$ cat src/rtl/ps2_pkg.sv
// Shared types and constants for the PS/2 key sequencer: FSM states, scancode
// prefixes and the packed event layout {ext, brk, code}.
package ps2_pkg;

  typedef enum logic [2:0] {
    ST_IDLE    = 3'd0,
    ST_EXT     = 3'd1,
    ST_BRK     = 3'd2,
    ST_EXT_BRK = 3'd3,
    ST_PAUSE   = 3'd4
  } state_e;

  localparam logic [7:0] SC_EXT   = 8'hE0;
  localparam logic [7:0] SC_BRK   = 8'hF0;
  localparam logic [7:0] SC_PAUSE = 8'hE1;

  localparam int EV_W = 10;

  // Bytes following E1 that make up the rest of the pause sequence
  localparam logic [2:0] PAUSE_SKIP = 3'd7;

  function automatic logic [EV_W-1:0] make_ev(input logic ext, input logic brk,
                                              input logic [7:0] code);
    return {ext, brk, code};
  endfunction

endpackage

$ cat src/rtl/ps2_event_fifo.sv
// Synchronous event FIFO; head is shown while non-empty, the last popped entry
// is held on the output once it drains.
module ps2_event_fifo #(
  parameter int DEPTH = 8,
  parameter int WIDTH = 10
) (
  input  logic             clk,
  input  logic             rst_n,
  input  logic             push,
  input  logic [WIDTH-1:0] din,
  input  logic             pop,
  output logic [WIDTH-1:0] dout,
  output logic             full,
  output logic             empty
);

  localparam int PTR_W = $clog2(DEPTH);
  localparam int CNT_W = $clog2(DEPTH) + 1;
  localparam logic [PTR_W-1:0] PTR_ONE = 1;
  localparam logic [CNT_W-1:0] CNT_ONE = 1;
  localparam logic [CNT_W-1:0] CNT_MAX = CNT_W'(DEPTH);

  logic [WIDTH-1:0] mem_q [DEPTH];
  logic [WIDTH-1:0] mem_d [DEPTH];
  logic [PTR_W-1:0] wr_q, wr_d, rd_q, rd_d;
  logic [CNT_W-1:0] cnt_q, cnt_d;
  logic [WIDTH-1:0] last_q, last_d;
  logic             push_ok, pop_ok;

  assign empty = (cnt_q == '0);
  assign full  = (cnt_q == CNT_MAX);

  // A full FIFO still takes a push when the head leaves in the same cycle
  assign pop_ok  = pop && !empty;
  assign push_ok = push && (!full || pop_ok);

  assign dout = empty ? last_q : mem_q[rd_q];

  always_comb begin
    mem_d  = mem_q;
    wr_d   = wr_q;
    rd_d   = rd_q;
    cnt_d  = cnt_q;
    last_d = last_q;
    if (push_ok) begin
      mem_d[wr_q] = din;
      wr_d        = wr_q + PTR_ONE;
    end
    if (pop_ok) begin
      last_d = mem_q[rd_q];
      rd_d   = rd_q + PTR_ONE;
    end
    if (push_ok && !pop_ok)      cnt_d = cnt_q + CNT_ONE;
    else if (!push_ok && pop_ok) cnt_d = cnt_q - CNT_ONE;
  end

  always_ff @(posedge clk) begin
    if (!rst_n) begin
      mem_q  <= '{default: '0};
      wr_q   <= '0;
      rd_q   <= '0;
      cnt_q  <= '0;
      last_q <= '0;
    end else begin
      mem_q  <= mem_d;
      wr_q   <= wr_d;
      rd_q   <= rd_d;
      cnt_q  <= cnt_d;
      last_q <= last_d;
    end
  end

endmodule

$ cat src/rtl/ps2_key_sequencer.sv
// Turns received PS/2 bytes into make/break key events queued in a FIFO.
// Define PS2_WATCHDOG_EN to add the stalled-receiver watchdog.
//
// state      | meaning
// IDLE       | waiting for first byte of a sequence
// EXT        | E0 seen
// BRK        | F0 seen
// EXT_BRK    | E0 F0 seen
// PAUSE      | E1 seen, swallowing the rest of the pause sequence
module ps2_key_sequencer
  import ps2_pkg::*;
#(
  parameter int FIFO_DEPTH     = 8,
  parameter int ERR_CNT_W      = 8,
  parameter int TIMEOUT_CYCLES = 50000
) (
  input  logic                 clk,
  input  logic                 rst_n,
  input  logic                 rx_valid,
  input  logic [7:0]           rx_data,
  input  logic                 rx_error,
  input  logic                 rx_busy,
  output logic                 rx_restart,
  output logic                 ev_valid,
  input  logic                 ev_ready,
  output logic [7:0]           ev_code,
  output logic                 ev_ext,
  output logic                 ev_break,
  output logic                 ovf,
  input  logic                 ovf_clr,
  output logic [ERR_CNT_W-1:0] err_cnt
);

  state_e              state_q, state_d;
  logic [2:0]          skip_q, skip_d;
  logic                push_q, push_d;
  logic [EV_W-1:0]     push_data_q, push_data_d;
  logic                ovf_q, ovf_d;
  logic [ERR_CNT_W-1:0] err_cnt_q, err_cnt_d;
  logic                timeout;
  logic                fifo_full, fifo_empty, fifo_pop;
  logic [EV_W-1:0]     fifo_dout;

`ifdef PS2_WATCHDOG_EN
  localparam int WD_W = $clog2(TIMEOUT_CYCLES);
  localparam logic [WD_W-1:0] WD_LOAD = WD_W'(TIMEOUT_CYCLES - 1);
  localparam logic [WD_W-1:0] WD_ONE  = 1;

  logic [WD_W-1:0] wd_q, wd_d;
  logic            wd_active;

  assign wd_active  = rx_busy || (state_q != ST_IDLE);
  // A byte arriving on the expiry cycle is progress, so it suppresses the timeout
  assign timeout    = wd_active && (wd_q == '0) && !rx_valid && !rx_error;
  assign rx_restart = timeout;

  always_comb begin
    wd_d = wd_q - WD_ONE;
    if (!wd_active || rx_valid || rx_error || timeout) wd_d = WD_LOAD;
  end

  always_ff @(posedge clk) begin
    if (!rst_n) wd_q <= WD_LOAD;
    else        wd_q <= wd_d;
  end
`else
  logic unused_wd;
  assign unused_wd  = rx_busy ^ (TIMEOUT_CYCLES == 0);
  assign timeout    = 1'b0;
  assign rx_restart = 1'b0;
`endif

  always_comb begin
    state_d     = state_q;
    skip_d      = skip_q;
    push_d      = 1'b0;
    push_data_d = push_data_q;
    if (rx_error) begin
      state_d = ST_IDLE;
      skip_d  = '0;
    end else if (rx_valid) begin
      case (state_q)
        ST_IDLE: begin
          if (rx_data == SC_EXT)        state_d = ST_EXT;
          else if (rx_data == SC_BRK)   state_d = ST_BRK;
          else if (rx_data == SC_PAUSE) begin
            state_d = ST_PAUSE;
            skip_d  = '0;
          end else begin
            push_d      = 1'b1;
            push_data_d = make_ev(1'b0, 1'b0, rx_data);
          end
        end
        ST_EXT: begin
          if (rx_data == SC_BRK) state_d = ST_EXT_BRK;
          else begin
            push_d      = 1'b1;
            push_data_d = make_ev(1'b1, 1'b0, rx_data);
            state_d     = ST_IDLE;
          end
        end
        ST_BRK: begin
          push_d      = 1'b1;
          push_data_d = make_ev(1'b0, 1'b1, rx_data);
          state_d     = ST_IDLE;
        end
        ST_EXT_BRK: begin
          push_d      = 1'b1;
          push_data_d = make_ev(1'b1, 1'b1, rx_data);
          state_d     = ST_IDLE;
        end
        ST_PAUSE: begin
          if (skip_q == PAUSE_SKIP - 3'd1) begin
            push_d      = 1'b1;
            push_data_d = make_ev(1'b1, 1'b0, SC_PAUSE);
            state_d     = ST_IDLE;
            skip_d      = '0;
          end else begin
            skip_d = skip_q + 3'd1;
          end
        end
        default: state_d = ST_IDLE;
      endcase
    end else if (timeout) begin
      state_d = ST_IDLE;
      skip_d  = '0;
    end
  end

  assign fifo_pop = ev_valid && ev_ready;

  always_comb begin
    ovf_d = ovf_q;
    if (ovf_clr) ovf_d = 1'b0;
    if (push_q && fifo_full && !fifo_pop) ovf_d = 1'b1;
    err_cnt_d = err_cnt_q;
    if ((rx_error || timeout) && (err_cnt_q != '1)) err_cnt_d = err_cnt_q + ERR_CNT_W'(1);
  end

  always_ff @(posedge clk) begin
    if (!rst_n) begin
      state_q     <= ST_IDLE;
      skip_q      <= '0;
      push_q      <= 1'b0;
      push_data_q <= '0;
      ovf_q       <= 1'b0;
      err_cnt_q   <= '0;
    end else begin
      state_q     <= state_d;
      skip_q      <= skip_d;
      push_q      <= push_d;
      push_data_q <= push_data_d;
      ovf_q       <= ovf_d;
      err_cnt_q   <= err_cnt_d;
    end
  end

  ps2_event_fifo #(
    .DEPTH(FIFO_DEPTH),
    .WIDTH(EV_W)
  ) u_fifo (
    .clk  (clk),
    .rst_n(rst_n),
    .push (push_q),
    .din  (push_data_q),
    .pop  (fifo_pop),
    .dout (fifo_dout),
    .full (fifo_full),
    .empty(fifo_empty)
  );

  assign ev_valid = !fifo_empty;
  assign ev_ext   = fifo_dout[9];
  assign ev_break = fifo_dout[8];
  assign ev_code  = fifo_dout[7:0];
  assign ovf      = ovf_q;
  assign err_cnt  = err_cnt_q;

endmodule

$ cat config.mk
export PLATFORM = asap7
export DESIGN_NAME = ps2_key_sequencer
export DESIGN_NICKNAME = d
export VERILOG_FILES = /design/src/rtl/ps2_pkg.sv /design/src/rtl/ps2_event_fifo.sv /design/src/rtl/ps2_key_sequencer.sv
export SDC_FILE = /design/constraint.sdc
export NUM_CORES = 1
export LEC_CHECK = 0
export BUFFER_PORTS_ARGS = -buffer_cell BUFx3_ASAP7_75t_R
export CAP_MARGIN = 10
export CELL_PAD_IN_SITES_DETAIL_PLACEMENT = 1
export CELL_PAD_IN_SITES_GLOBAL_PLACEMENT = 1
export CORE_UTILIZATION = 29
export CORNER = WC
export DETAILED_ROUTE_END_ITERATION = 7
export PLACE_DENSITY_LB_ADDON = 0.1
export SLEW_MARGIN = 25
export SYNTH_ARGS = -nofsm -noshare
export SYNTH_HDL_FRONTEND = slang
export SYNTH_SLANG_ARGS = --single-unit
export TNS_END_PERCENT = 100
$ cat constraint.sdc
# times in ps, capacitances in fF
create_clock -name clk -period 1010 [get_ports clk]
set_input_delay 303 -clock clk [delete_from_list [all_inputs] [get_ports clk]]
set_output_delay 303 -clock clk [all_outputs]
set_load 10 [all_outputs]
$ cat asap7_excerpts/config.mk
# Some lines of asap7/config.mk
# The design's config.mk overrides what is set with ?=.
export DONT_USE_CELLS          = *x1p*_ASAP7* *xp*_ASAP7*
export DONT_USE_CELLS          += SDF* ICG*
export IO_PLACER_H             ?= M4
export IO_PLACER_V             ?= M5
export MIN_ROUTING_LAYER       ?= M2
export MIN_CLK_ROUTING_LAYER   ?= M4
export MAX_ROUTING_LAYER       ?= M7
$ cat asap7_excerpts/tech.lef
# Some lines of asap7/lef/asap7_tech_1x_201209.lef
LAYER M2
  TYPE ROUTING ;
  DIRECTION HORIZONTAL ;
  WIDTH 0.018 ;
  PITCH 0.045 0.036 ;
END M2
LAYER M3
  TYPE ROUTING ;
  DIRECTION VERTICAL ;
  PITCH 0.036 ;
  WIDTH 0.018 ;
END M3
LAYER M4
  TYPE ROUTING ;
  DIRECTION HORIZONTAL ;
  PITCH 0.048 ;
  WIDTH 0.024 ;
END M4
LAYER M5
  TYPE ROUTING ;
  DIRECTION VERTICAL ;
  PITCH 0.048 ;
  WIDTH 0.024 ;
END M5
LAYER M6
  TYPE ROUTING ;
  DIRECTION HORIZONTAL ;
  PITCH 0.064 ;
  WIDTH 0.032 ;
END M6
LAYER M7
  TYPE ROUTING ;
  DIRECTION VERTICAL ;
  PITCH 0.064 ;
  WIDTH 0.032 ;
  TYPE ROUTING ;
  DIRECTION VERTICAL ;
END M7
# Some lines of asap7/lef/asap7sc7p5t_28_R_1x_220121a.lef
SITE asap7sc7p5t
  CLASS CORE ;
  SIZE 0.054 BY 0.270 ;
END asap7sc7p5t
$ cat asap7_excerpts/setRC.tcl
# Some lines of asap7/setRC.tcl
# kohm/um and fF/um, for estimates until the routed wires are extracted.
set_layer_rc -layer M2 -resistance 4.62311E-02 -capacitance 1.84542E-01
set_layer_rc -layer M3 -resistance 3.63251E-02 -capacitance 1.53955E-01
set_layer_rc -layer M4 -resistance 2.03083E-02 -capacitance 1.89434E-01
set_layer_rc -layer M5 -resistance 1.93005E-02 -capacitance 1.71593E-01
set_layer_rc -layer M6 -resistance 1.18619E-02 -capacitance 1.76146E-01
set_layer_rc -layer M7 -resistance 1.25311E-02 -capacitance 1.47030E-01
set_wire_rc -signal -resistance 3.23151E-02 -capacitance 1.73323E-01
set_wire_rc -clock -resistance 5.13971E-02 -capacitance 1.44549E-01
$ cat asap7_excerpts/cells.lib
/* An excerpt, not the whole library; the values are those that the flow read. Cells: for some kinds
   of gate, the type with the most total area after synthesis of the first run. Some cells of the
   worst setup path after synthesis of the first run are included. Some of that path's arcs have
   their delay table, with only the index points near the path's slews and loads. Further tables are
   examples, with their first few index points only. Units and nominal conditions, the same in each
   file, are given once. Everything else is left out. */
/* asap7/lib/NLDM/asap7sc7p5t_AO_RVT_SS_nldm_211120.lib.gz */
library (asap7sc7p5t_AO_RVT_SS_nldm_211120) {
  delay_model : table_lookup;
  capacitive_load_unit (1,ff);
  leakage_power_unit : "1pW";
  time_unit : "1ps";
  voltage_unit : "1V";
  nom_temperature : 100;
  nom_voltage : 0.63;
  operating_conditions (PVT_0P63V_100C) {
    process : 1;
    temperature : 100;
    voltage : 0.63;
  }
  lu_table_template (delay_template_7x7_x1) {
    variable_1 : input_net_transition;
    variable_2 : total_output_net_capacitance;
  }
  cell (AO21x1_ASAP7_75t_R) {
    area : 0.08748;
    pin (Y) {
      direction : output;
      function : "(A1 * A2) + (B)";
      timing () {
        related_pin : "A2";
        timing_sense : positive_unate;
        timing_type : combinational;
        cell_fall (delay_template_7x7_x1) {
          index_1 ("10, 20, 40, 80");
          index_2 ("5.76, 11.52");
          values ( \
            "56.7174, 84.7505", \
            "59.6192, 87.6683", \
            "65.2625, 93.3159", \
            "74.1947, 102.324" \
          );
        }
      }
    }
    pin (A1) {
      direction : input;
      capacitance : 0.514506;
      rise_capacitance : 0.514506;
      fall_capacitance : 0.50706;
    }
    pin (A2) {
      direction : input;
      capacitance : 0.528252;
      rise_capacitance : 0.528014;
      fall_capacitance : 0.528252;
    }
    pin (B) {
      direction : input;
      capacitance : 0.529141;
      rise_capacitance : 0.525341;
      fall_capacitance : 0.529141;
    }
  }
  cell (AOI211x1_ASAP7_75t_R) {
    area : 0.17496;
    pin (Y) {
      direction : output;
      function : "(!A1 * !B * !C) + (!A2 * !B * !C)";
      timing () {
        related_pin : "A2";
        timing_sense : negative_unate;
        timing_type : combinational;
        cell_fall (delay_template_7x7_x1) {
          index_1 ("20, 40, 80");
          index_2 ("0.72, 1.44");
          values ( \
            "25.3933, 31.9977", \
            "32.2798, 38.9052", \
            "43.2358, 51.6039" \
          );
        }
      }
    }
    pin (A1) {
      direction : input;
      capacitance : 0.760731;
      rise_capacitance : 0.758134;
      fall_capacitance : 0.760731;
    }
    pin (A2) {
      direction : input;
      capacitance : 0.842862;
      rise_capacitance : 0.833361;
      fall_capacitance : 0.842862;
    }
    pin (B) {
      direction : input;
      capacitance : 0.820116;
      rise_capacitance : 0.811382;
      fall_capacitance : 0.820116;
    }
    pin (C) {
      direction : input;
      capacitance : 0.904409;
      rise_capacitance : 0.904409;
      fall_capacitance : 0.901558;
    }
  }
}
/* asap7/lib/NLDM/asap7sc7p5t_INVBUF_RVT_SS_nldm_220122.lib.gz */
library (asap7sc7p5t_INVBUF_RVT_SS_nldm_211120) {
  lu_table_template (delay_template_7x7_x1) {
    variable_1 : input_net_transition;
    variable_2 : total_output_net_capacitance;
  }
  cell (BUFx2_ASAP7_75t_R) {
    area : 0.0729;
    leakage_power () {
      value : 1885.9;
    }
    pin (Y) {
      direction : output;
      function : "A";
      timing () {
        related_pin : "A";
        timing_sense : positive_unate;
        timing_type : combinational;
        cell_rise (delay_template_7x7_x1) {
          index_1 ("20, 40, 80");
          index_2 ("2.88, 5.76, 11.52, 23.04");
          values ( \
            "35.1704, 44.8399, 63.53, 100.531", \
            "41.9959, 51.6744, 70.2806, 107.291", \
            "52.3365, 62.1418, 80.8792, 117.768" \
          );
        }
      }
    }
    pin (A) {
      direction : input;
      capacitance : 0.5065;
      rise_capacitance : 0.5065;
      fall_capacitance : 0.506375;
    }
  }
  cell (BUFx3_ASAP7_75t_R) {
    area : 0.08748;
    pin (Y) {
      direction : output;
      function : "A";
      timing () {
        related_pin : "A";
        timing_sense : positive_unate;
        timing_type : combinational;
        cell_rise (delay_template_7x7_x1) {
          index_1 ("40, 80, 160");
          index_2 ("2.88, 5.76, 11.52");
          values ( \
            "37.6256, 44.2903, 56.9299", \
            "47.4832, 54.324, 67.0602", \
            "61.3566, 68.4197, 81.1013" \
          );
        }
      }
    }
    pin (A) {
      direction : input;
      capacitance : 0.587707;
      rise_capacitance : 0.587656;
      fall_capacitance : 0.587707;
    }
  }
}
/* asap7/lib/NLDM/asap7sc7p5t_OA_RVT_SS_nldm_211120.lib.gz */
library (asap7sc7p5t_OA_RVT_SS_nldm_211120) {
  power_lut_template (power_template_7x7_x1) {
    variable_1 : input_transition_time;
    variable_2 : total_output_net_capacitance;
  }
  cell (OA211x2_ASAP7_75t_R) {
    area : 0.11664;
    leakage_power () {
      value : 2244.72;
    }
    pin (Y) {
      direction : output;
      function : "(A1 * B * C) + (A2 * B * C)";
      internal_power () {
        related_pin : "C";
        when : "(!A1 * A2 * B)";
        rise_power (power_template_7x7_x1) {
          index_1 ("5, 10, 20");
          index_2 ("1.44, 2.88");
          values ( \
            "0.144204, 0.147983", \
            "0.143526, 0.147316", \
            "0.142332, 0.146423" \
          );
        }
      }
    }
    pin (A1) {
      direction : input;
      capacitance : 0.452518;
      rise_capacitance : 0.450054;
      fall_capacitance : 0.452518;
    }
    pin (A2) {
      direction : input;
      capacitance : 0.481403;
      rise_capacitance : 0.481403;
      fall_capacitance : 0.480953;
    }
    pin (B) {
      direction : input;
      capacitance : 0.364942;
      rise_capacitance : 0.364942;
      fall_capacitance : 0.359935;
    }
    pin (C) {
      direction : input;
      capacitance : 0.375156;
      rise_capacitance : 0.375156;
      fall_capacitance : 0.368269;
    }
  }
}
/* asap7/lib/NLDM/asap7sc7p5t_SEQ_RVT_SS_nldm_220123.lib */
library (asap7sc7p5t_SEQ_RVT_SS_nldm_220123) {
  lu_table_template (delay_template_7x7) {
    variable_1 : input_net_transition;
    variable_2 : total_output_net_capacitance;
  }
  power_lut_template (passive_power_template_7x1) {
    variable_1 : input_transition_time;
  }
  cell (DFFHQNx1_ASAP7_75t_R) {
    area : 0.2916;
    leakage_power () {
      value : 3148.24;
    }
    pin (QN) {
      direction : output;
      function : "IQN";
      timing () {
        related_pin : "CLK";
        timing_sense : non_unate;
        timing_type : rising_edge;
        cell_rise (delay_template_7x7) {
          index_1 ("5, 10");
          index_2 ("0.72, 1.44");
          values ( \
            "68.8935, 76.5347", \
            "70.7005, 78.3365" \
          );
        }
      }
    }
    pin (CLK) {
      direction : input;
      capacitance : 0.446638;
      rise_capacitance : 0.446567;
      fall_capacitance : 0.446638;
      internal_power () {
        when : "(!D * !QN)";
        fall_power (passive_power_template_7x1) {
          index_1 ("5, 10, 20");
          values ( \
            "0.451302, 0.449199, 0.445102" \
          );
        }
      }
    }
    pin (D) {
      direction : input;
      capacitance : 0.524726;
      rise_capacitance : 0.524726;
      fall_capacitance : 0.518657;
    }
    ff (IQN,IQNN) {
      clocked_on : "CLK";
      next_state : "!D";
    }
  }
}
/* asap7/lib/NLDM/asap7sc7p5t_SIMPLE_RVT_SS_nldm_211120.lib.gz */
library (asap7sc7p5t_SIMPLE_RVT_SS_nldm_211120) {
  lu_table_template (delay_template_7x7_x1) {
    variable_1 : input_net_transition;
    variable_2 : total_output_net_capacitance;
  }
  cell (NAND2x1_ASAP7_75t_R) {
    area : 0.08748;
    leakage_power () {
      value : 1019.9;
    }
    pin (Y) {
      direction : output;
      function : "(!A) + (!B)";
    }
    pin (A) {
      direction : input;
      capacitance : 0.924899;
      rise_capacitance : 0.924899;
      fall_capacitance : 0.89242;
    }
    pin (B) {
      direction : input;
      capacitance : 0.924444;
      rise_capacitance : 0.924352;
      fall_capacitance : 0.924444;
    }
  }
  cell (OR4x1_ASAP7_75t_R) {
    area : 0.10206;
    pin (Y) {
      direction : output;
      function : "(A) + (B) + (C) + (D)";
      timing () {
        related_pin : "B";
        timing_sense : positive_unate;
        timing_type : combinational;
        cell_fall (delay_template_7x7_x1) {
          index_1 ("20, 40");
          index_2 ("0.72, 1.44, 2.88");
          values ( \
            "56.2461, 62.5703, 72.6589", \
            "60.2463, 66.5584, 76.6712" \
          );
        }
      }
    }
    pin (A) {
      direction : input;
      capacitance : 0.553988;
      rise_capacitance : 0.553988;
      fall_capacitance : 0.55117;
    }
    pin (B) {
      direction : input;
      capacitance : 0.50988;
      rise_capacitance : 0.503481;
      fall_capacitance : 0.50988;
    }
    pin (C) {
      direction : input;
      capacitance : 0.505853;
      rise_capacitance : 0.497947;
      fall_capacitance : 0.505853;
    }
    pin (D) {
      direction : input;
      capacitance : 0.524946;
      rise_capacitance : 0.515291;
      fall_capacitance : 0.524946;
    }
  }
}
* After elaboration in Yosys (flattened, before gate mapping) *
Index checks and enable logic that the tools add are counted.

storage, ports and cells
  output and inout port bits = 21
  word-level logic and storage cells = 112
  input bits = 15
  bits in registers = 126

cells by class
  $add $sub $neg = 6
  bitwise logic cells = 5
  reductions and logical operators = 27
  eq/ne operators = 17
  multiplexer cells = 36
  magnitude comparators = 3

operators by type and width
  cell                 count
  $mux 10              9
  $bwmux 80            1
  $pmux 10 s5          1
  $bmux 10 s3          1
  $demux 10 s3         1
  $mux 3               10
  $eq 8x8->1 const B   3
  $ne 2x2->1 const B   6
  $add 3x1->3 const B  3
  $logic_and 1x1->1    9
  $pmux 3 s3           1
  $add 8x1->8 const B  1
  $ge 4x4->1 const B   2
  $mux 4               2
  $ne 8x8->1 const B   1
  $not 3->4            2
  $reduce_and 8->1     1
  $mux 1               7
  $eq 3x2->1 const B   2
  $eq 3x3->1 const B   2
  $pmux 3 s2           1
  $reduce_bool 2->1    3
  $logic_not 1->1      5
  $reduce_and 5->1     1
  other kinds (16)     19

* Depth between registers and ports, before layout *
Gate-level depths: netlist of the first run.

  depth after elaboration = 10
  gate-level depth with buffers = 8
  depth with buffers taken out = 8

* Cells and area by module *
From an unflattened synthesis of the first run, not the netlist that was laid out.

unflattened totals
  cell total of the unflattened synthesis = 805
  area total of the unflattened synthesis = 103.737 µm²

modules (own cells, without submodules)
  module             area an instance (µm²)  sequential area each (µm²)  times used  cells each
  ps2_event_fifo     81.298                  29.160                      1           621
  ps2_key_sequencer  22.439                  7.582                       1           184

* Worst setup path after synthesis of the first run *
Ideal clock, no wire load.

  path type = register to output
  start point = register u_fifo.rd_q[0]
  end point = output ev_code[0]
  path slack = 315.3 ps
  arrival time = 391.7 ps
  stages on the path, launching flop included = 7
  buffers on the path = 3
  required time = 707.0 ps
  cell sequence = DFFHQNx1 BUFx2 BUFx3 BUFx3 AOI211x1 OR4x1 AO21x1

between the ends
  longest elaborated chain between the ends = 5

ends and longest elaborated chain
  element                                      line                     text
  from (decl)                                  ps2_event_fifo.sv:25     logic [PTR_W-1:0] wr_q, wr_d, rd_q, rd_d;
  from (signal assigned)                       ps2_event_fifo.sv:67     rd_q <= rd_d;
  $not 3->4 (implied by the code)              ps2_event_fifo.sv:37     assign dout = empty ? last_q : mem_q[rd_q];
  $bmux 10 s3                                  ps2_event_fifo.sv:37
  $mux 10 (implied by the code) (2 in series)  ps2_event_fifo.sv:37
  $mux 10                                      ps2_event_fifo.sv:37
  to (decl)                                    ps2_key_sequencer.sv:26  output logic [7:0] ev_code,

Every way passes these cells. The select of a mux whose other input is x is not followed.

* Final worst setup path of the first run *
  start point = register u_fifo.rd_q[0]
  end point = output ev_break

between the ends
  longest elaborated chain between the ends = 5

ends and longest elaborated chain
  element                                      line                     text
  $not 3->4 (implied by the code)              ps2_event_fifo.sv:37
  $bmux 10 s3                                  ps2_event_fifo.sv:37
  $mux 10 (implied by the code) (2 in series)  ps2_event_fifo.sv:37
  $mux 10                                      ps2_event_fifo.sv:37
  to (decl)                                    ps2_key_sequencer.sv:28  output logic ev_break,

Every way passes these cells. The select of a mux whose other input is x is not followed.

* The excerpt's cells in the synthesized netlist of the first run *
instances and area
  cell type                      count  area of all instances (µm²)
  DFFHQNx1                       126    36.742
  OA211x2                        109    12.714
  NAND2x1                        112    9.798
  BUFx2                          95     6.926
  AOI211x1                       22     3.849
  AO21x1                         31     2.712
  BUFx3                          29     2.537
  OR4x1                          16     1.633
  types not in the excerpt (27)  251    21.097
  total                          791    98.007

* Slew, load and delay along the worst setup path after synthesis of the first run *
Ideal clock, no wire load.

start of the path
  path type = register to output
  launch clock arrival = 0.0 ps

arc by arc
  cell type  pins     transitions  input transition (ps)  fanout  output load (fF)  cell delay (ps)  arrival at the output (ps)
  DFFHQNx1   CLK->QN  rise->rise   0.0                    1       0.51              64.8             64.8
  BUFx2      A->Y     rise->rise   24.8                   9       6.05              47.4             112.2
  BUFx3      A->Y     rise->rise   48.3                   10      8.02              51.4             163.6
  BUFx3      A->Y     rise->rise   44.4                   10      8.53              51.5             215.1
  AOI211x1   A2->Y    rise->fall   46.7                   1       0.51              32.1             247.2
  OR4x1      B->Y     fall->fall   38.3                   2       1.04              62.7             309.8
  AO21x1     A2->Y    fall->fall   25.8                   1       10.00             81.9             391.7

at the end point
  arrival time = 391.7 ps
  required time = 707.0 ps
  path slack = 315.3 ps

==> metrics.yaml, run 1 <==
hold_path_depth: 1
rsz0062_at_grt: "false"
hp-class: "flip-flop to flip-flop"
io_pins: 36
p_int_w: 0.000276
yosysTopAreaCellShare_pct: 37.5
cts_made_buffers: 17
syn_nets: 807
p_seq_share_pct: 33.0
cts_tree: "done"
period_needed_ps: 942
ys_types: 35
htree_levels: 4
grt_pass1_wl_um: 3320
fin_skew_ps: 8.50
power_switching_w: 0.000114
swShare_pct: 29.1
cp_max_fo: 14
worstRegToRegCells: 6
drt_wl_total_um: 2180
wl_m4_um: 98
num_rows: 67
hpwl_um: 1460
grt_max_degree: 77
cts_setup_buffers: 0
setup_viol: 0
fin_crit_sh_pct: 93.3
grt_pass1_vias: 6025
area_growth_pct: 4.48
synth_area_sq_um: 98.0
synthTopCellsByArea: "DFFHQNx1 (37%), OA211x2 (13%), NAND2x1 (10%), BUFx2 (7.1%), AOI211x1 (3.9%)"
power-per-cell-area_nw_per_um2: 3830
start_util_pct: 29.6
ys_ff_latch: 126
dieWidth_um: 20.4
wl_m3_um: 1080
core_area_sq_um: 331
clock.fmax_mhz: 1060
grt-ovfl-total: 0
outcome: "complete, no violations"
drive_above_1_share_pct: 35.9
post-route-drc-count: 0
cts.sinks: 126
first_pass_iters: 4
hold_violations: 0
peakVddDrop_mv: 1.29
cp-end-kind: "primary output"
clkLatencyLatePin_ps: 125
yosysSeqAreaShare_pct: 37.5
cap_violations: 0
maxSlewViolCount: 0
vias: 6255
arrival_ps: 639
slew_headroom_pct: 36.6
syn_avg_cell_area_sq_um: 0.124
setup-tns-final_ps: 0
hold_buffers: 0
cts_resized: 0
yosysTopAreaCell: "DFFHQNx1"
cp.required_ps: 707
max_slew.worst_pin.slew_ps: 203
wl_m2_um: 962
fin_nets: 739
yosysWarnings: 1
synth_ff_type: "DFFHQNx1"
n_antenna_cell: 0
crit_type: "flip-flop to primary output"
port_buffers: 33
syn_inst: 791
cts_buffer_depth: 2
gp_congestion: 0.516
root_buffer: "BUFx4"
power_frac_comb_pct: 24.9
globalRouteTotalUtil_pct: 6.53
power_w: 0.000392
ys_top_cells_by_count: "DFFHQNx1 (126), NAND2x1 (112), OA211x2 (109)"
num-fill-cells: 1745
synth_most_common_cell: "DFFHQNx1"
path_clk_slew_ps: 22
async_flop_share_pct: 0
clkPwrFrac_pct: 42.1
avgRoutedWirePerCell_um: 2.50
die_h_um: 20.4
dieArea_sq_um: 415
ant_nets: 0
post_drt_via_cell_ratio: 7.19
cp-start-kind: "flip-flop"
total_leakage_power_nw: 1400
drt-initial-drc-count: 159
==> area by class of cell <==
cell class / count / area, sq um / share of cell area [%]
tie cells: 1 / 0.0437 / 0.0427
well taps: 134 / 3.91 / 3.82
flip-flops and latches: 126 / 36.8 / 35.9
clock inverters: 1 / 0.0729 / 0.0712
multi-input cells: 448 / 46.7 / 45.7
repair buffers: 47 / 4.23 / 4.13
clock buffers: 31 / 7.01 / 6.85
inverters: 82 / 3.62 / 3.53
==> critical path, cell delays in order, from the launching register on <==
cell and delay (ps):
DFFHQNx3 107, INVx1 103, BUFx2 82, AND2x2 40, AOI211x1 14, OR4x1 81
AO21x1 39, BUFx3 45
==> state kept, by name (all words and copies together), names as in the netlist <==
register	cells
state_q	3
err_cnt	8
push_q	1
push_data_q	10
u_fifo.rd_q	3
u_fifo.mem_q	80
u_fifo.cnt_q	4
skip_q	3
ovf	1
u_fifo.last_q	10
u_fifo.wr_q	3
==> cells in the final DEF (no fill, tap or decap), types with 12 or more instances in the layout <==
| master | count |
|---|---|
| OA21x2 | 17 |
| NAND2x1 | 112 |
| OA211x2 | 109 |
| DFFHQNx1 | 125 |
| AND2x2 | 41 |
| OR4x1 | 16 |
| AOI211x1 | 22 |
| BUFx3 | 34 |
| AO21x1 | 31 |
| BUFx10 | 18 |
| AND3x1 | 31 |
| BUFx2 | 12 |
| INVx1 | 81 |
| NOR2x1 | 14 |
==> logic make-up after synthesis <==
family	after synthesis	share of synthesized area [%]
compound gates	189	22.9
xor+xnor	8	1.31
fa+ha+maj	1	0.208
other cells	1	0.0446
flops	126	37.5
buf+inv	216	14.8
simple gates	250	23.3
==> power by group through the flow <==
stage / registers (W) / clock network, W / logic, W
3_5_place_dp: 0.000133 / 0 / 0.0000984
4_1_cts: 0.000129 / 0.000167 / 0.0000988
5_1_grt: 0.000129 / 0.000171 / 0.000103
2_1_floorplan: 0.000132 / 0 / 0.0000828
3_3_place_gp: 0.000133 / 0 / 0.0000980
6_report: 0.000129 / 0.000165 / 0.0000976
==> final timing paths <==
| kind | from | endpoint | slack, ps |
|---|---|---|---|
| worst max-delay path | u_fifo.rd_q[0] | ev_break | 68 |
| worst min-delay path | err_cnt[7] | err_cnt[7] | 85 |
| worst max register to register | u_fifo.cnt_q[0] | u_fifo.mem_q[3] | 480 |
| worst min register to register | err_cnt[7] | err_cnt[7] | 85 |
==> per-stage QoR <==
| stage | instances | hold WS (ps) | worst slack [ps] | instance area (sq um) | utilization (%) |
|---|---|---|---|---|---|
| final | 870 | 85.3 | 67.6 | 102 | 30.9 |
| after CTS | 868 | 85.7 | 64.2 | 102 | 30.8 |
| after floorplan | 791 | 80.8 | 315 | 98.0 | - |
| after global placement | 836 | 84.2 | 203 | 94.9 | 28.7 |
| after detailed placement | 836 | 85.2 | 202 | 94.9 | 28.7 |
| after global routing | 870 | 88.8 | 42.1 | 102 | 30.9 |
==> per-layer routing <==
layer	track usage, %	share of wire, %	up-vias
M1	-	-	2477
M2	15.2	44	3551
M3	13.2	50	191
M4	1.78	4.5	36
M5	1.53	1.7	0
M6	0	0	0
M7	0	0	-
Power figures use the tool's default switching activity.
==> run 2: changes to the inputs <==
--- a/config.mk
+++ b/config.mk
@@ -11,6 +11,7 @@
 export CELL_PAD_IN_SITES_GLOBAL_PLACEMENT = 1
 export CORE_UTILIZATION = 29
 export CORNER = WC
+export CTS_BUF_LIST = BUFx8_ASAP7_75t_R BUFx16f_ASAP7_75t_R
 export DETAILED_ROUTE_END_ITERATION = 7
 export PLACE_DENSITY_LB_ADDON = 0.1
 export SLEW_MARGIN = 25
==> run 2 against run 1 <==
Sequential share of layout area down 0.41 points; die area unchanged; sequential power about the same; clock power up 13%; critical path type unchanged; largest cell class unchanged; largest power group unchanged.
==> metrics.yaml, run 2 (synthesis gave the netlist of run 1 again) <==
cts_tree: "done"
cp-start-kind: "flip-flop"
hold_path_depth: 1  # unchanged
top_register: "u_fifo.mem_q"
worst_path_largest_cell_delay_ps: 106  # -2 ps
n_antenna_cell: 0  # unchanged
cp_top_family: "buffers and inverters"
num-fill-cells: 1746  # +0.057%
grt_pass1_vias: 6022  # -0.050%
hold_buffers: 0  # unchanged
fin_crit_sh_pct: 91.5  # -1.8 points
post_drt_via_cell_ratio: 7.24  # +0.64%
cap_violations: 0  # unchanged
core_area_sq_um: 331  # unchanged
mostFrequentLayoutCells: "DFFHQNx1 (125), NAND2x1 (112), OA211x2 (109)"
gp_congestion: 0.516  # unchanged
grt-ovfl-total: 0  # unchanged
hold_violations: 0  # unchanged
swShare_pct: 29.1  # -0.066 points
setup-tns-final_ps: 0  # unchanged
final_cells: 870  # unchanged
arrival_ps: 621  # -18 ps
p_int_w: 0.000293  # +6.0%
start_util_pct: 29.6  # unchanged
cp_max_fo: 14  # unchanged
hp-start: "err_cnt[7]"
slew_headroom_pct: 37.3  # +0.77 points
htree_levels: 4  # unchanged
final_common_cell: "DFFHQNx1"
seqCellArea_sq_um: 36.8  # unchanged
vias: 6295  # +0.64%
first_pass_iters: 4  # unchanged
cts.sinks: 126  # unchanged
hpwl_um: 1460  # unchanged
clock.fmax_mhz: 1080  # +2.0%
hp-class: "flip-flop to flip-flop"
reg_top3: "u_fifo.mem_q (80), push_data_q (10), u_fifo.last_q (10)"
reg2reg_from: "u_fifo.cnt_q[0]"
outcome: "complete, no violations"
largest_reg_flops: 80  # unchanged
multi_input_area_sq_um: 46.7  # unchanged
cp_slowest_cell: "DFFHQNx3"
drt_wl_total_um: 2180  # about the same
num_rows: 67  # unchanged
fin_skew_ps: 8.57  # +0.0765 ps
cts_setup_buffers: 0  # unchanged
period_needed_ps: 924  # -18.5 ps
r2r_setup_slack_ps: 478  # -2 ps
path_cells: "INVx1 -> BUFx2 -> AND2x2 -> AOI211x1 -> OR4x1 -> AO21x1 -> BUFx3"
fin_nets: 739  # unchanged
maxSlewViolCount: 0  # unchanged
power_frac_comb_pct: 23.5  # -1.4 points
cts_resized: 0  # unchanged
peakVddDrop_mv: 1.22  # -5.3%
drive_above_1_share_pct: 35.6  # -0.27 points
io_pins: 36  # unchanged
ant_nets: 0  # unchanged
min_to: "err_cnt[7]"
total_leakage_power_nw: 1430  # +2.1%
drt-initial-drc-count: 149  # -6.3%
power-per-cell-area_nw_per_um2: 4000  # +4.7%
grt_max_degree: 77  # unchanged
clkLatencyLatePin_ps: 113  # -12 ps
cts_buffer_depth: 2  # unchanged
worstRegToRegCells: 6  # unchanged
power_switching_w: 0.000121  # +5.6%
worstPathBufferInverterCount: 3  # unchanged
r2r-end: "u_fifo.mem_q[3]"
grt_pass1_wl_um: 3330  # +0.18%
max_slew.worst_pin.slew_ps: 201  # -2.45 ps
die_h_um: 20.4  # unchanged
clkPwrFrac_pct: 45.2  # +3.1 points
avgRoutedWirePerCell_um: 2.50  # about the same
cts_made_buffers: 17  # unchanged
dieWidth_um: 20.4  # unchanged
placedCellCount: 836  # unchanged
cp-end-kind: "primary output"
cp.required_ps: 707  # about the same
post-route-drc-count: 0  # unchanged
dieArea_sq_um: 415  # unchanged
setup_viol: 0  # unchanged
area_growth_pct: 5.68
globalRouteTotalUtil_pct: 6.54  # +0.018 points
path_clk_slew_ps: 18  # -4 ps
root_buffer: "BUFx8"
port_buffers: 33  # unchanged
rsz0062_at_grt: "false"
p_seq_share_pct: 31.3  # -1.7 points
crit_type: "flip-flop to primary output"
==> run 2: cell types whose count changed in the layout (fill, tap and decap cells not counted), sizes merged <==
| cell | delta |
|---|---|
| BUF | -4 |
| INV | +4 |
==> run 2: power by group through the flow <==
stage / Clock (W) / Sequential [W] / Combinational (W)
2_1_floorplan: 0 / 0.000132 / 0.0000828
3_3_place_gp: 0 / 0.000133 / 0.0000980
3_5_place_dp: 0 / 0.000133 / 0.0000984
4_1_cts: 0.000190 / 0.000130 / 0.0000987
5_1_grt: 0.000194 / 0.000130 / 0.000103
6_report: 0.000187 / 0.000130 / 0.0000976
==> run 2: metal layers <==
metal	wire, um	vias up	GRT usage [%]
M1	-	2477	-
M2	978	3594	15.3
M3	1080	189	13.2
M4	85	35	1.78
M5	35	0	1.53
M6	0	0	0
M7	0	-	0
==> run 2: cell type report <==
cell class | count | area share (%)
Timing Repair Buffer | 47 | 4.14
Inverter | 82 | 3.49
Clock buffer | 27 | 7.66
Sequential cell | 126 | 35.5
Tie cell | 1 | 0.0422
Clock inverter | 5 | 0.267
Multi-Input combinational cell | 448 | 45.1
Tap cell | 134 | 3.77
==> run 2: worst register-to-register path, stage by stage (launching register included) <==
cell	delay (ps)
DFFHQNx1	117
AND3x1	56
AND3x2	60
OR5x1	112
BUFx2	91
NAND2x1	27
OA211x2	57
==> run 2: worst max-delay path by stage <==
| stage | startpoint | to | slack [ps] | cells past startpoint |
|---|---|---|---|---|
| 3_3_place_gp | u_fifo.rd_q[0] | ev_code[0] | 203 | 7 |
| 6_report | u_fifo.rd_q[0] | ev_break | 86 | 7 |
| 4_1_cts | u_fifo.rd_q[0] | ev_code[0] | 80 | 7 |
| 2_1_floorplan | u_fifo.rd_q[0] | ev_code[0] | 315 | 6 |
| 5_1_grt | u_fifo.rd_q[0] | ev_code[1] | 62 | 7 |
| 3_5_place_dp | u_fifo.rd_q[0] | ev_code[0] | 202 | 7 |
==> run 2: per-stage QoR <==
step / setup slack, ps / hold slack, ps / cell area, sq um / utilization [%] / total power, W
after floorplan: 315 / 80.8 / 98.0 / - / 0.000215
after detailed placement: 202 / 85.2 / 94.9 / 28.7 / 0.000232
after global routing: 61.7 / 88.7 / 104 / 31.3 / 0.000427
after CTS: 79.8 / 85.5 / 103 / 31.1 / 0.000418
final: 86.1 / 85.5 / 104 / 31.3 / 0.000415
after global placement: 203 / 84.2 / 94.9 / 28.7 / 0.000231
==> run 3: changes to the inputs <==
==> constraint.sdc (replaced) <==
# times in ps, capacitances in fF
create_clock -name clk -period 1190 [get_ports clk]
set_input_delay 357 -clock clk [delete_from_list [all_inputs] [get_ports clk]]
set_output_delay 357 -clock clk [all_outputs]
set_load 10 [all_outputs]
==> run 3 against run 2 <==
Sequential share of layout area increased by 0.41 points; sequential power decreased by 15%; combinational power decreased by 15%; routed wire length decreased by 0.32%; highest routed layer unchanged.
==> metrics.yaml, run 3 (synthesis gave the netlist of run 1 again) <==
outcome: "complete, no violations"
power-per-cell-area_nw_per_um2: 3230  # -19%
drive_above_1_share_pct: 35.6  # +0.048 points
fin_skew_ps: 9.54  # +0.965 ps
vias: 6291  # -0.064%
root_buffer: "BUFx8"
hold_ws_ps: 84.8  # -0.635 ps
cp.required_ps: 833  # +126 ps
port_buffers: 33  # unchanged
die_h_um: 20.4  # unchanged
core_area_sq_um: 331  # unchanged
cts_tree: "done"
fin_crit_sh_pct: 79.6
drt-initial-drc-count: 186  # +25%
power_w: 0.000331  # -20%
clock.fmax_mhz: 1060
dieArea_sq_um: 415  # unchanged
largest_reg_flops: 80  # unchanged
setup_viol: 0  # unchanged
slew_headroom_pct: 35.3  # -2.0 points
peakVddDrop_mv: 1.20  # -1.8%
cts_setup_buffers: 0  # unchanged
dieWidth_um: 20.4  # unchanged
fin_nets: 738  # -0.14%
clkLatencyLatePin_ps: 113  # about the same
path_clk_slew_ps: 20  # +2 ps
area_growth_pct: 4.46
cp_max_fo: 62  # +48
hold_buffers: 0  # unchanged
avgRoutedWirePerCell_um: 2.50  # -0.21%
reg_top3: "u_fifo.mem_q (80), push_data_q (10), u_fifo.last_q (10)"
grt_pass1_vias: 5919  # -1.7%
rsz0062_at_grt: "false"
hpwl_um: 1410  # -3.2%
cp-end-kind: "primary output"
worstPathBufferInverterCount: 2  # -1
cp_slowest_cell: "DFFHQNx3"
total_leakage_power_nw: 1400  # -2.0%
maxSlewViolCount: 0  # unchanged
period_needed_ps: 947
crit_type: "flip-flop to primary output"
htree_levels: 4  # unchanged
path_cells: "BUFx5 -> OA211x2 -> OR4x1 -> AO21x1 -> BUFx3"
ant_nets: 0  # unchanged
cts_resized: 0  # unchanged
num_rows: 67  # unchanged
hp-class: "flip-flop to flip-flop"
cap_violations: 0  # unchanged
cp-start-kind: "flip-flop"
mostFrequentLayoutCells: "DFFHQNx1 (125), NAND2x1 (112), OA211x2 (109)"
cts.sinks: 126  # unchanged
start_util_pct: 29.6  # unchanged
num-fill-cells: 1752  # +0.34%
n_antenna_cell: 0  # unchanged
worst_path_largest_cell_delay_ps: 106  # about the same
arrival_ps: 590  # -31 ps
cts_made_buffers: 17  # unchanged
final_common_cell: "DFFHQNx1"
first_pass_iters: 4  # unchanged
cts_buffer_depth: 2  # unchanged
seqCellArea_sq_um: 36.8  # unchanged
drt_wl_total_um: 2170  # -0.32%
post_drt_via_cell_ratio: 7.24  # about the same
grt_max_degree: 71  # -7.8%
gp_congestion: 0.523  # +1.4%
grt_pass1_wl_um: 3290  # -1.2%
setup-tns-final_ps: 0  # unchanged
post-route-drc-count: 0  # unchanged
top_register: "u_fifo.mem_q"
multi_input_area_sq_um: 46.7  # unchanged
grt-ovfl-total: 0  # unchanged
cp_top_family: "buffers and inverters"
globalRouteTotalUtil_pct: 6.48  # -0.065 points
io_pins: 36  # unchanged
max_slew.worst_pin.slew_ps: 207  # +6.54 ps
hold_violations: 0  # unchanged
-- run 3: changes by cell type in the layout (fill, tap and decap cells not counted), sizes merged --
cell / before / now
BUF: 74 / 68
INV: 87 / 92
-- run 3: area by class of cell --
cell class / count / share of cell area, %
multi-input cells: 448 / 45.7
tie cells: 1 / 0.0427
repair buffers: 46 / 4.17
well taps: 134 / 3.82
clock buffers: 22 / 6.18
inverters: 82 / 3.53
flip-flops and latches: 126 / 35.9
clock inverters: 10 / 0.684
-- run 3: metrics by stage --
| stage | instance area (sq um) | cells | setup WS [ps] | util (%) |
|---|---|---|---|---|
| floorplan | 98.0 | 791 | 441 | - |
| CTS | 102 | 867 | 243 | 30.8 |
| global placement | 94.8 | 835 | 367 | 28.6 |
| detailed placement | 94.8 | 835 | 366 | 28.6 |
| finish | 102 | 869 | 243 | 30.9 |
| global route | 102 | 869 | 223 | 30.9 |
-- run 3: where the power goes --
part	internal (W)	total [W]	switching (W)
combinational	0.0000310	0.0000826	0.0000507
sequential	0.000106	0.000110	0.00000393
clock	0.0000905	0.000138	0.0000471
total	0.000227	0.000331	0.000102
-- run 3: worst paths after layout --
kind                                 startpoint         endpoint  slack, ps  cells past startpoint
worst min register to register       err_cnt[7]       err_cnt[7]         85                      1
worst max-delay path             u_fifo.rd_q[0]       ev_code[7]        243                      5
worst max register to register  u_fifo.cnt_q[1]  u_fifo.cnt_q[2]        642                      8
worst min-delay path                 err_cnt[7]       err_cnt[7]         85                      1
-- run 3: layer usage --
metal	wire [um]	global-route usage (%)	up-vias
M2	995	15.4	3567
M5	40	1.69	0
M7	0	0	-
M6	0	0	0
M3	1040	12.8	211
M1	-	-	2475
M4	93	1.69	38
